[src/rtl/register_file.sv]
// Two-read, one-write register file with register 0 hardwired to zero.
// Reads are combinational; writes and reset take effect on the rising clock edge.
module register_file #(
  parameter int DATA_WIDTH = 8,
  parameter int ADDR_WIDTH = 5
) (
  input  logic                  clk,
  input  logic                  rst,
  input  logic [ADDR_WIDTH-1:0] A1,
  input  logic [ADDR_WIDTH-1:0] A2,
  input  logic [ADDR_WIDTH-1:0] A3,
  input  logic [DATA_WIDTH-1:0] WriteData,
  input  logic                  regWriteEnable,
  output logic [DATA_WIDTH-1:0] RD1,
  output logic [DATA_WIDTH-1:0] RD2
);

  localparam int DEPTH = 2 ** ADDR_WIDTH;

  logic [DATA_WIDTH-1:0] mem_q [DEPTH];
  logic [DATA_WIDTH-1:0] mem_d [DEPTH];

  // Next-state storage: reset wins over write, and entry 0 never holds anything but zero
  always_comb begin
    for (int i = 0; i < DEPTH; i++) begin
      mem_d[i] = mem_q[i];
    end
    if (rst) begin
      for (int i = 0; i < DEPTH; i++) begin
        mem_d[i] = {DATA_WIDTH{1'b0}};
      end
    end else if (regWriteEnable && (A3 != {ADDR_WIDTH{1'b0}})) begin
      mem_d[A3] = WriteData;
    end else begin
      mem_d[0] = {DATA_WIDTH{1'b0}};
    end
    mem_d[0] = {DATA_WIDTH{1'b0}};
  end

  // Storage flops
  always_ff @(posedge clk) begin
    for (int i = 0; i < DEPTH; i++) begin
      mem_q[i] <= mem_d[i];
    end
  end

  // Zero-latency read ports; address 0 is forced so it reads zero even before the first reset
  always_comb begin
    if (A1 == {ADDR_WIDTH{1'b0}}) begin
      RD1 = {DATA_WIDTH{1'b0}};
    end else begin
      RD1 = mem_q[A1];
    end
    if (A2 == {ADDR_WIDTH{1'b0}}) begin
      RD2 = {DATA_WIDTH{1'b0}};
    end else begin
      RD2 = mem_q[A2];
    end
  end

endmodule

[config.mk]
export PLATFORM = asap7
export DESIGN_NAME = register_file
export DESIGN_NICKNAME = d
export VERILOG_FILES = /design/src/rtl/register_file.sv
export SDC_FILE = /design/constraint.sdc
export NUM_CORES = 1
export LEC_CHECK = 0
export BUFFER_PORTS_ARGS = -buffer_cell BUFx2_ASAP7_75t_R
export CAP_MARGIN = 10
export CORE_MARGIN = 1.5
export CORE_UTILIZATION = 35
export CORNER = TC
export DETAILED_ROUTE_END_ITERATION = 16
export GPL_TIMING_DRIVEN = 0
export MAX_ROUTING_LAYER = M5
export SLEW_MARGIN = 30
export SYNTH_ARGS = -nofsm -noshare
export SYNTH_HDL_FRONTEND = slang
export SYNTH_SLANG_ARGS = --single-unit
[constraint.sdc]
# times in ps, capacitances in fF
create_clock -name clk -period 530 [get_ports clk]
set_input_delay 79.5 -clock clk [delete_from_list [all_inputs] [get_ports clk]]
set_output_delay 79.5 -clock clk [all_outputs]
set_load 5 [all_outputs]
==> reports/qor.csv, run 1 <==
metric;value;unit
DRT Pass-1 Iters;6;
number of flip-flops in the largest register;248;
DR WL M3;3726;um
Least-Margin Pin Slew;90.33;ps
HP Class;input pin to flip-flop;
Max Freq;2.206;GHz
H-tree depth;1;
Peak VDD IR;2437;uV
row count;93;
worst endpoint data arrival time;374;ps
Seq/Total Area, Yosys;32.45;%
Final Skew;0;ps
P per Cell Area;5199;nW/um2
vias in the first global route;15490;
core area;633.2;um2
Port-buffer cells;33;
top_reg_cell synth;DFFHQNx1;
Unique masters post-synth;26;
slowest library cell on the worst path;BUFx2;
post-synthesis area per instance;0.1228;um2
setup violators final;0;
antenna cells;0;
via count;18900;
CP required;451;ps
# clock sinks;248;
hpwl dp;5863;um
Yosys top cell area share;32.45;%
Fill cells;3012;
RSZ-0062 raised after global routing;no;
Max FO, Critical Path;10;
largest reg by FF count;mem_q;
leak pwr;226.2;nW
Max Root-Sink Buffers;3;
Max-Cap Viols;0;
fin nets;1892;
register bit total from synthesis;248;
Initial DRC Count;497;
post-synthesis cell area;222.9;um2
layout cell share with drive strength beyond 1;42.05;%
Overall Global Routing Usage;14.56;%
Tmin final;453.4;ps
CTS Hold Bufs;0;
die area;797.2;um2
CTS buffer count;16;
Async SR Flop Fraction;0;%
crit end category;output pin;
WL final;7787;um
clock root cell;BUFx8;
Finished Layout Cells;2107;
Post-Syn Nets;1841;
Placed Instances;2081;
Area Overhead vs Synth;7.006;%
status;finished, final reports clean;
WL M2;2937;um
Post CTS Setup Buffer Count;0;
Worst setup SP type;input pin;
clock latency on the worst-skew pair;87;ps
Top Family by Delay on Critical Path;buffers and inverters;
routed len/inst;3.696;um
worst path buffer plus inverter count;5;
largest cells by area after synthesis;DFFHQNx1 (32%), OA211x2 (23%), NAND2x1 (14%);
largest net degree at the start of global routing;24;
critical path's most frequent cell;BUFx2;
synth warn;1;
Starting Density;35.20;%
cts repair resizes;0;
Slew Limit Headroom;71.77;%
post-route setup TNS;0;ps
Largest regs;mem_q (248);
DR WL M4;946;um
remaining global-route overflow;0;
CP Cell Sequence;BUFx2 -> BUFx3 -> INVx3 -> AND2x2 -> BUFx2 -> AOI211x1 -> AOI221x1 -> AO31x2 -> BUFx2;
Crit path largest cell delay;44;ps
worst hold slack;33.91;ps
Die Span X;28.24;um
Mapped Cells;1815;
Routed Antenna Nets;0;
height of the die;28.24;um
fin. max-slew vios;0;
fin crit share;85.54;%
Final Hold Vio Count;0;
# DRC;0;
first-pass GRT wire length;10660;um
Layout Utilization;37.66;%
Top Ports;42;
vias per inst;8.968;
GPL Wtd Cong;0.7586;
CTS tree;built;
Reg clk slew, reported paths;17;ps
critical path type;input pin to output pin;
largest area contributor in the netlist;DFFHQNx1;
==> layout by cell type, fill, tap and decap left out, types with 2 or more instances in the layout <==
cell      Yosys  final
DFFHQNx1    248    248
OA211x2     433    433
AND2x2        6      6
NAND2x1     352    352
AO221x1      20     20
OA21x2       52     52
BUFx3        42     42
BUFx6f       14     14
AO21x1      154    154
OR2x2         9      9
AO31x2       16     16
OAI21x1      12     12
AOI211x1      7      7
BUFx4f        9     10
BUFx2       130    166
NOR2x1       56     56
BUFx16f       0     14
AOI221x1     11     11
OR3x1         6      6
NAND2x2       2      2
BUFx8         0      3
OR4x1        35     35
INVx1       160    160
BUFx10        0      2
AND3x1       25     25
INVx3         4      5
OA221x2      10     10
==> final cells by class <==
| cell class | count | area [um2] | share of cell area, % |
|---|---|---|---|
| plain buffers | 196 | 16.50 | 6.920 |
| clock buffers | 24 | 6.197 | 2.598 |
| clock inverters | 2 | 0.2187 | 0.09170 |
| inverters | 165 | 7.348 | 3.081 |
| multi-input cells | 1206 | 126.7 | 53.13 |
| flip-flops and latches | 248 | 72.32 | 30.32 |
| well taps | 233 | 6.794 | 2.849 |
| repair buffers | 33 | 2.406 | 1.009 |
==> worst paths after layout <==
check / endpoint / depth (start not counted) / from / slack (ps)
setup reg to reg: mem_q[30][4]$_SDFFE_PP0P_ / 3 / mem_q[30][4]$_SDFFE_PP0P_ / 382
setup / recovery: RD1[3] / 9 / A1[1] / 77
hold / removal: mem_q[10][2]$_SDFFE_PP0P_ / 2 / WriteData[2] / 34
hold reg to reg: mem_q[1][1]$_SDFFE_PP0P_ / 2 / mem_q[1][1]$_SDFFE_PP0P_ / 83
==> cell usage after synthesis, types with 12 or more instances <==
| library cell | count |
|---|---|
| OA21x2 | 52 |
| AND3x1 | 25 |
| NOR2x1 | 56 |
| BUFx2 | 130 |
| OA211x2 | 433 |
| DFFHQNx1 | 248 |
| AO31x2 | 16 |
| BUFx6f | 14 |
| BUFx3 | 42 |
| OR4x1 | 35 |
| INVx1 | 160 |
| AO221x1 | 20 |
| OAI21x1 | 12 |
| AO21x1 | 154 |
| NAND2x1 | 352 |
==> cells by family after synthesis <==
group / share of synthesized area [%]
and+or+nand+nor: 19.55
AOI/OAI and AO/OA: 37.30
DFF: 32.45
buffers and inverters: 10.70
==> routing by layer <==
layer  part of all wire (%)  track usage, %  vias to the layer above
M7                        0               -                        -
M6                        0               -                        0
M5                      2.3           1.671                        0
M4                       12           2.562                      161
M3                       48           22.68                     1579
M2                       38           27.24                    10610
M1                        -               -                     6546
==> per-stage QoR <==
stage / area [um2] / power, mW / worst slack, ps
global placement: 232.1 / 0.7960 / 87.75
global route: 238.5 / 1.258 / 76.59
floorplan: 222.9 / 0.7448 / 183.2
finish: 238.5 / 1.240 / 76.63
detailed placement: 232.1 / 0.7968 / 88.40
CTS: 238.5 / 1.236 / 88.09
==> where the power goes <==
| group | internal (mW) | switching, mW | total (mW) |
|---|---|---|---|
| combinational | 0.0796 | 0.131 | 0.210 |
| clock | 0.246 | 0.210 | 0.457 |
| sequential | 0.566 | 0.00647 | 0.573 |
| total | 0.892 | 0.348 | 1.24 |
Power figures use the tool's default switching activity.
==> inputs of run 2 (changes only) <==
--- a/config.mk
+++ b/config.mk
@@ -8,8 +8,9 @@
 export BUFFER_PORTS_ARGS = -buffer_cell BUFx2_ASAP7_75t_R
 export CAP_MARGIN = 10
 export CORE_MARGIN = 1.5
-export CORE_UTILIZATION = 35
+export CORE_UTILIZATION = 45
 export CORNER = TC
+export CTS_CLUSTER_DIAMETER = 10
 export DETAILED_ROUTE_END_ITERATION = 16
 export GPL_TIMING_DRIVEN = 0
 export MAX_ROUTING_LAYER = M5
==> run 2 against run 1 <==
Compared with the run above:
- global-route usage up 4.0 points
- largest power group unchanged
- worst setup slack better by 1.5 ps
- combinational power about the same
- sequential share of layout area up 0.13 points
- highest routed layer unchanged
==> reports/qor.csv, run 2 (same netlist as run 1, synthesis figures left out) <==
metric;value;unit;change
Finished Layout Cells;2039;;-3.2%
Routed Antenna Nets;0;;unchanged
# DRC;0;;unchanged
H-tree depth;1;;unchanged
row count;81;;-13%
Post-DP Area;230.0;um2;-0.89%
Placed Instances;2010;;-3.4%
Final Hold Vio Count;0;;unchanged
Layout Utilization;48.92;%;+11 points
Top Ports;42;;unchanged
Area Overhead vs Synth;6.542;%;
post-route cell area;237.5;um2;-0.43%
critical path type;input pin to output pin;;
Overall Global Routing Usage;18.58;%;+4.0 points
post-route setup TNS;0;ps;unchanged
die area;637.8;um2;-20%
layout cell share with drive strength beyond 1;42.14;%;+0.093 points
CP required;451;ps;about the same
worst hold slack;27.70;ps;-6.213 ps
Initial DRC Count;579;;+16%
HP Class;input pin to flip-flop;;
status;finished, final reports clean;;
vias per inst;9.380;;+4.6%
largest net degree at the start of global routing;25;;+4.2%
leak pwr;227.2;nW;+0.43%
number of flip-flops in the largest register;248;;unchanged
Fill cells;2595;;-14%
Die Span X;25.26;um;-11%
remaining global-route overflow;0;;unchanged
routed len/inst;3.881;um;+5.0%
DRT Pass-1 Iters;6;;unchanged
first-pass GRT wire length;10870;um;+2.0%
via count;19130;;+1.2%
commonest non-fill, non-tap cell in the layout;OA211x2;;
CTS tree;built;;
core area;485.4;um2;-23%
Worst setup SP type;input pin;;
Reg clk slew, reported paths;16;ps;about the same
vias in the first global route;15700;;+1.3%
commonest cells after routing, fill and taps aside;OA211x2 (433), NAND2x1 (352), DFFHQNx1 (248), BUFx2 (165), INVx1 (160);;
worst endpoint data arrival time;372;ps;about the same
Max FO, Critical Path;10;;unchanged
dpl ws;87.09;ps;-1.301 ps
Post CTS Setup Buffer Count;0;;unchanged
Slew Limit Headroom;71.99;%;+0.22 points
area of the multi-input gates;126.7;um2;unchanged
Max Freq;2.213;GHz;+0.32%
worst setup margin;78.09;ps;+1.454 ps
register area;72.32;um2;unchanged
Least-Margin Pin Slew;89.63;ps;-0.7070 ps
Max Root-Sink Buffers;3;;unchanged
GPL Wtd Cong;0.8031;;+5.9%
crit end category;output pin;;
largest reg by FF count;mem_q;;
RSZ-0062 raised after global routing;no;;
Tmin final;451.9;ps;-1.454 ps
fin nets;1894;;+0.11%
antenna cells;0;;unchanged
height of the die;25.26;um;-11%
Largest regs;mem_q (248);;
WL final;7913;um;+1.6%
cts repair resizes;0;;unchanged
# clock sinks;248;;unchanged
CTS buffer count;18;;+2
fin crit share;85.27;%;-0.27 points
Starting Density;45.92;%;+11 points
P per Cell Area;5350;nW/um2;+2.9%
CTS Hold Bufs;0;;unchanged
Max-Cap Viols;0;;unchanged
Peak VDD IR;2488;uV;+2.1%
total design power;1.270;mW;+2.5%
Final Skew;0;ps;unchanged
setup violators final;0;;unchanged
fin. max-slew vios;0;;unchanged
clock root cell;BUFx8;;
Port-buffer cells;33;;unchanged
hpwl dp;5903;um;+0.69%
clock latency on the worst-skew pair;88;ps;+2 ps
[run 2: changes by cell type in the layout (fill, tap and decap cells not counted), sizes merged]
cell | before | now
CKINVDC | 0 | 2
INV | 167 | 169
BUF | 253 | 252
[run 2: worst max-delay path, stage by stage]
cell	delay, ps
BUFx2	18
BUFx3	30
INVx3	22
AND2x2	36
BUFx2	45
AOI211x1	37
AOI221x1	33
AO31x2	37
BUFx2	29
[run 2: path summary, 6_finish.rpt]
kind | startpoint | slack, ps | cells past startpoint | to
max reg2reg | mem_q[26][4]$_SDFFE_PP0P_ | 384 | 3 | mem_q[26][4]$_SDFFE_PP0P_
min | WriteData[5] | 28 | 2 | mem_q[10][5]$_SDFFE_PP0P_
min reg2reg | mem_q[10][2]$_SDFFE_PP0P_ | 82 | 2 | mem_q[10][2]$_SDFFE_PP0P_
max | A1[1] | 78 | 9 | RD1[2]
[run 2: final cells by class]
class	count	area share, %
clock buffer	23	2.616
inverter	165	3.094
multi-input combinational	1206	53.36
sequential	248	30.45
clock inverter	6	0.5219
tap	162	1.989
buffer	196	6.950
timing repair buffer	33	1.013
[run 2: report_power, final]
part           switching (mW)  leakage, nW  internal [mW]  total [mW]
clock network           0.230         10.8          0.256       0.486
logic                   0.131          162         0.0796       0.211
registers             0.00672         54.4          0.567       0.574
[run 2: metal layers]
metal / vias up / routed length [um] / track usage, %
M4: 154 / 1112 / 4.991
M3: 1769 / 3507 / 26.59
M7: - / 0 / -
M6: 0 / 0 / -
M1: 6551 / - / -
M2: 10650 / 3054 / 35.47
M5: 0 / 238 / 2.739
==> inputs of run 3 (changes only) <==
==> constraint.sdc (replaced) <==
# times in ps, capacitances in fF
create_clock -name clk -period 530 [get_ports clk]
set_input_delay 53 -clock clk [delete_from_list [all_inputs] [get_ports clk]]
set_output_delay 53 -clock clk [all_outputs]
set_load 5 [all_outputs]
==> run 3 against run 2 <==
Compared with the run above:
- utilization up 0.075 points
- flip-flop and latch count unchanged
- count of clock-buffer cells in the layout unchanged
- largest power group unchanged
- fmax rose by 13%
- critical endpoint unchanged
- wire length increased by 0.32%
- worst setup slack better by 52 ps
==> reports/qor.csv, run 3 (same netlist as run 1, synthesis figures left out) <==
metric;value;unit;change
status;finished, final reports clean;;
Max Freq;2.504;GHz;+13%
Switching Power;0.3680;mW;about the same
Finished Layout Cells;2044;;+0.25%
P per Cell Area;5344;nW/um2;-0.12%
Max-Cap Viols;0;;unchanged
Top Ports;42;;unchanged
clock root cell;BUFx8;;
share of power burned in registers;45.1;%;about the same
Crit path largest cell delay;45;ps;about the same
Placed Instances;2010;;unchanged
CTS Hold Bufs;5;;+5
Logic pwr share;16.7;%;about the same
Switching Share;28.95;%;about the same
CP required;477;ps;+26 ps
core area;485.4;um2;unchanged
Worst setup startpoint;A1[1];;
leak pwr;227.5;nW;+0.15%
Post CTS Setup Buffer Count;0;;unchanged
hold_sp;WriteData[0];;
CP Cell Sequence;BUFx2 -> BUFx3 -> INVx3 -> AND2x2 -> BUFx2 -> AOI211x1 -> AOI221x1 -> AO31x2 -> BUFx2;;
Worst setup SP type;input pin;;
CTS buffer count;18;;unchanged
Clock Power Share;38.2;%;about the same
HP Class;input pin to flip-flop;;
remaining global-route overflow;0;;unchanged
Top Family by Delay on Critical Path;buffers and inverters;;
fin. max-slew vios;0;;unchanged
Area Overhead vs Synth;6.705;%;
vias in the first global route;15720;;+0.14%
Die Span X;25.26;um;unchanged
Overall Global Routing Usage;18.59;%;about the same
Max Root-Sink Buffers;3;;unchanged
setup violators final;0;;unchanged
internal power;0.9027;mW;about the same
critical path type;input pin to output pin;;
DRT Pass-1 Iters;4;;-2
height of the die;25.26;um;unchanged
critical path's most frequent cell;BUFx2;;
worst path buffer plus inverter count;5;;unchanged
largest reg by FF count;mem_q;;
Starting Density;45.92;%;unchanged
Tmin final;399.4;ps;-52.48 ps
Peak VDD IR;2490;uV;about the same
commonest non-fill, non-tap cell in the layout;OA211x2;;
crit end category;output pin;;
Routed Antenna Nets;0;;unchanged
first-pass GRT wire length;10880;um;about the same
Worst R2R Start;mem_q[26][4]$_SDFFE_PP0P_;;
Port-buffer cells;33;;unchanged
Reg clk slew, reported paths;15;ps;about the same
routed len/inst;3.884;um;about the same
antenna cells;0;;unchanged
fin nets;1899;;+0.26%
Largest regs;mem_q (248);;
worst endpoint data arrival time;346;ps;-26 ps
worst hold slack;4.577;ps;-23.12 ps
clock latency on the worst-skew pair;88;ps;about the same
vias per inst;9.328;;-0.55%
Final Hold Vio Count;0;;unchanged
cts repair resizes;0;;unchanged
post-route setup TNS;0;ps;unchanged
CTS tree;built;;
Max FO, Critical Path;10;;unchanged
Least-Margin Pin Slew;88.45;ps;-1.174 ps
slowest library cell on the worst path;BUFx2;;
largest net degree at the start of global routing;25;;unchanged
row count;81;;unchanged
die area;637.8;um2;unchanged
fin crit share;75.37;%;-9.9 points
hpwl dp;5903;um;unchanged
GPL Wtd Cong;0.8031;;unchanged
H-tree depth;1;;unchanged
WL final;7938;um;+0.32%
commonest cells after routing, fill and taps aside;OA211x2 (433), NAND2x1 (352), DFFHQNx1 (248), BUFx2 (170), INVx1 (160);;
number of flip-flops in the largest register;248;;unchanged
RSZ-0062 raised after global routing;no;;
Final Skew;0;ps;unchanged
Slew Limit Headroom;72.36;%;+0.37 points
# clock sinks;248;;unchanged
# DRC;0;;unchanged
layout cell share with drive strength beyond 1;42.30;%;+0.15 points
Initial DRC Count;546;;-5.7%
via count;19070;;-0.30%
## run 3: cell type report
class / count / area [um2]
sequential: 248 / 72.32
clock inverter: 6 / 1.239
multi-input combinational: 1206 / 126.7
buffer: 196 / 16.50
clock buffer: 23 / 6.211
inverter: 165 / 7.348
fill: 2592 / 247.6
tap: 162 / 4.724
timing repair buffer: 38 / 2.770
## run 3: power groups by stage
stage / Combinational (mW) / Sequential [mW] / Clock, mW
after floorplan: 0.154 / 0.591 / 0
after global placement: 0.204 / 0.592 / 0
after detailed placement: 0.205 / 0.592 / 0
after CTS: 0.206 / 0.574 / 0.485
after global routing: 0.215 / 0.573 / 0.501
final: 0.212 / 0.574 / 0.486
## run 3: worst paths after layout
| kind | cells past startpoint | end | slack [ps] |
|---|---|---|---|
| hold / removal | 2 | mem_q[10][0]$_SDFFE_PP0P_ | 5 |
| setup reg to reg | 3 | mem_q[26][4]$_SDFFE_PP0P_ | 384 |
| setup / recovery | 9 | RD1[2] | 131 |
| hold reg to reg | 2 | mem_q[10][4]$_SDFFE_PP0P_ | 83 |
## run 3: per-layer routing
metal | global-route usage, % | wire length, um | vias up
M1 | - | - | 6561
M2 | 35.47 | 3085 | 10610
M3 | 26.63 | 3497 | 1702
M4 | 4.985 | 1103 | 197
M5 | 2.739 | 252 | 0
M6 | - | 0 | 0
M7 | - | 0 | -
## run 3: through the flow
stage               total power, mW  worst slack [ps]  instance area, um2  utilization (%)
floorplan                    0.7448             236.2               222.9                -
finish                        1.271             130.6               237.8            49.00
global placement             0.7959             141.7               230.0            47.39
detailed placement           0.7967             140.1               230.0            47.39
CTS                           1.265             140.0               237.8            49.00
global route                  1.289             131.9               237.8            49.00
## run 3: worst reg2reg max path, delay by kind of cell, from the launching register on
kind | cells | stage delay, ps
buf+inv | 1 | 20
flops | 1 | 64
compound gates | 2 | 59
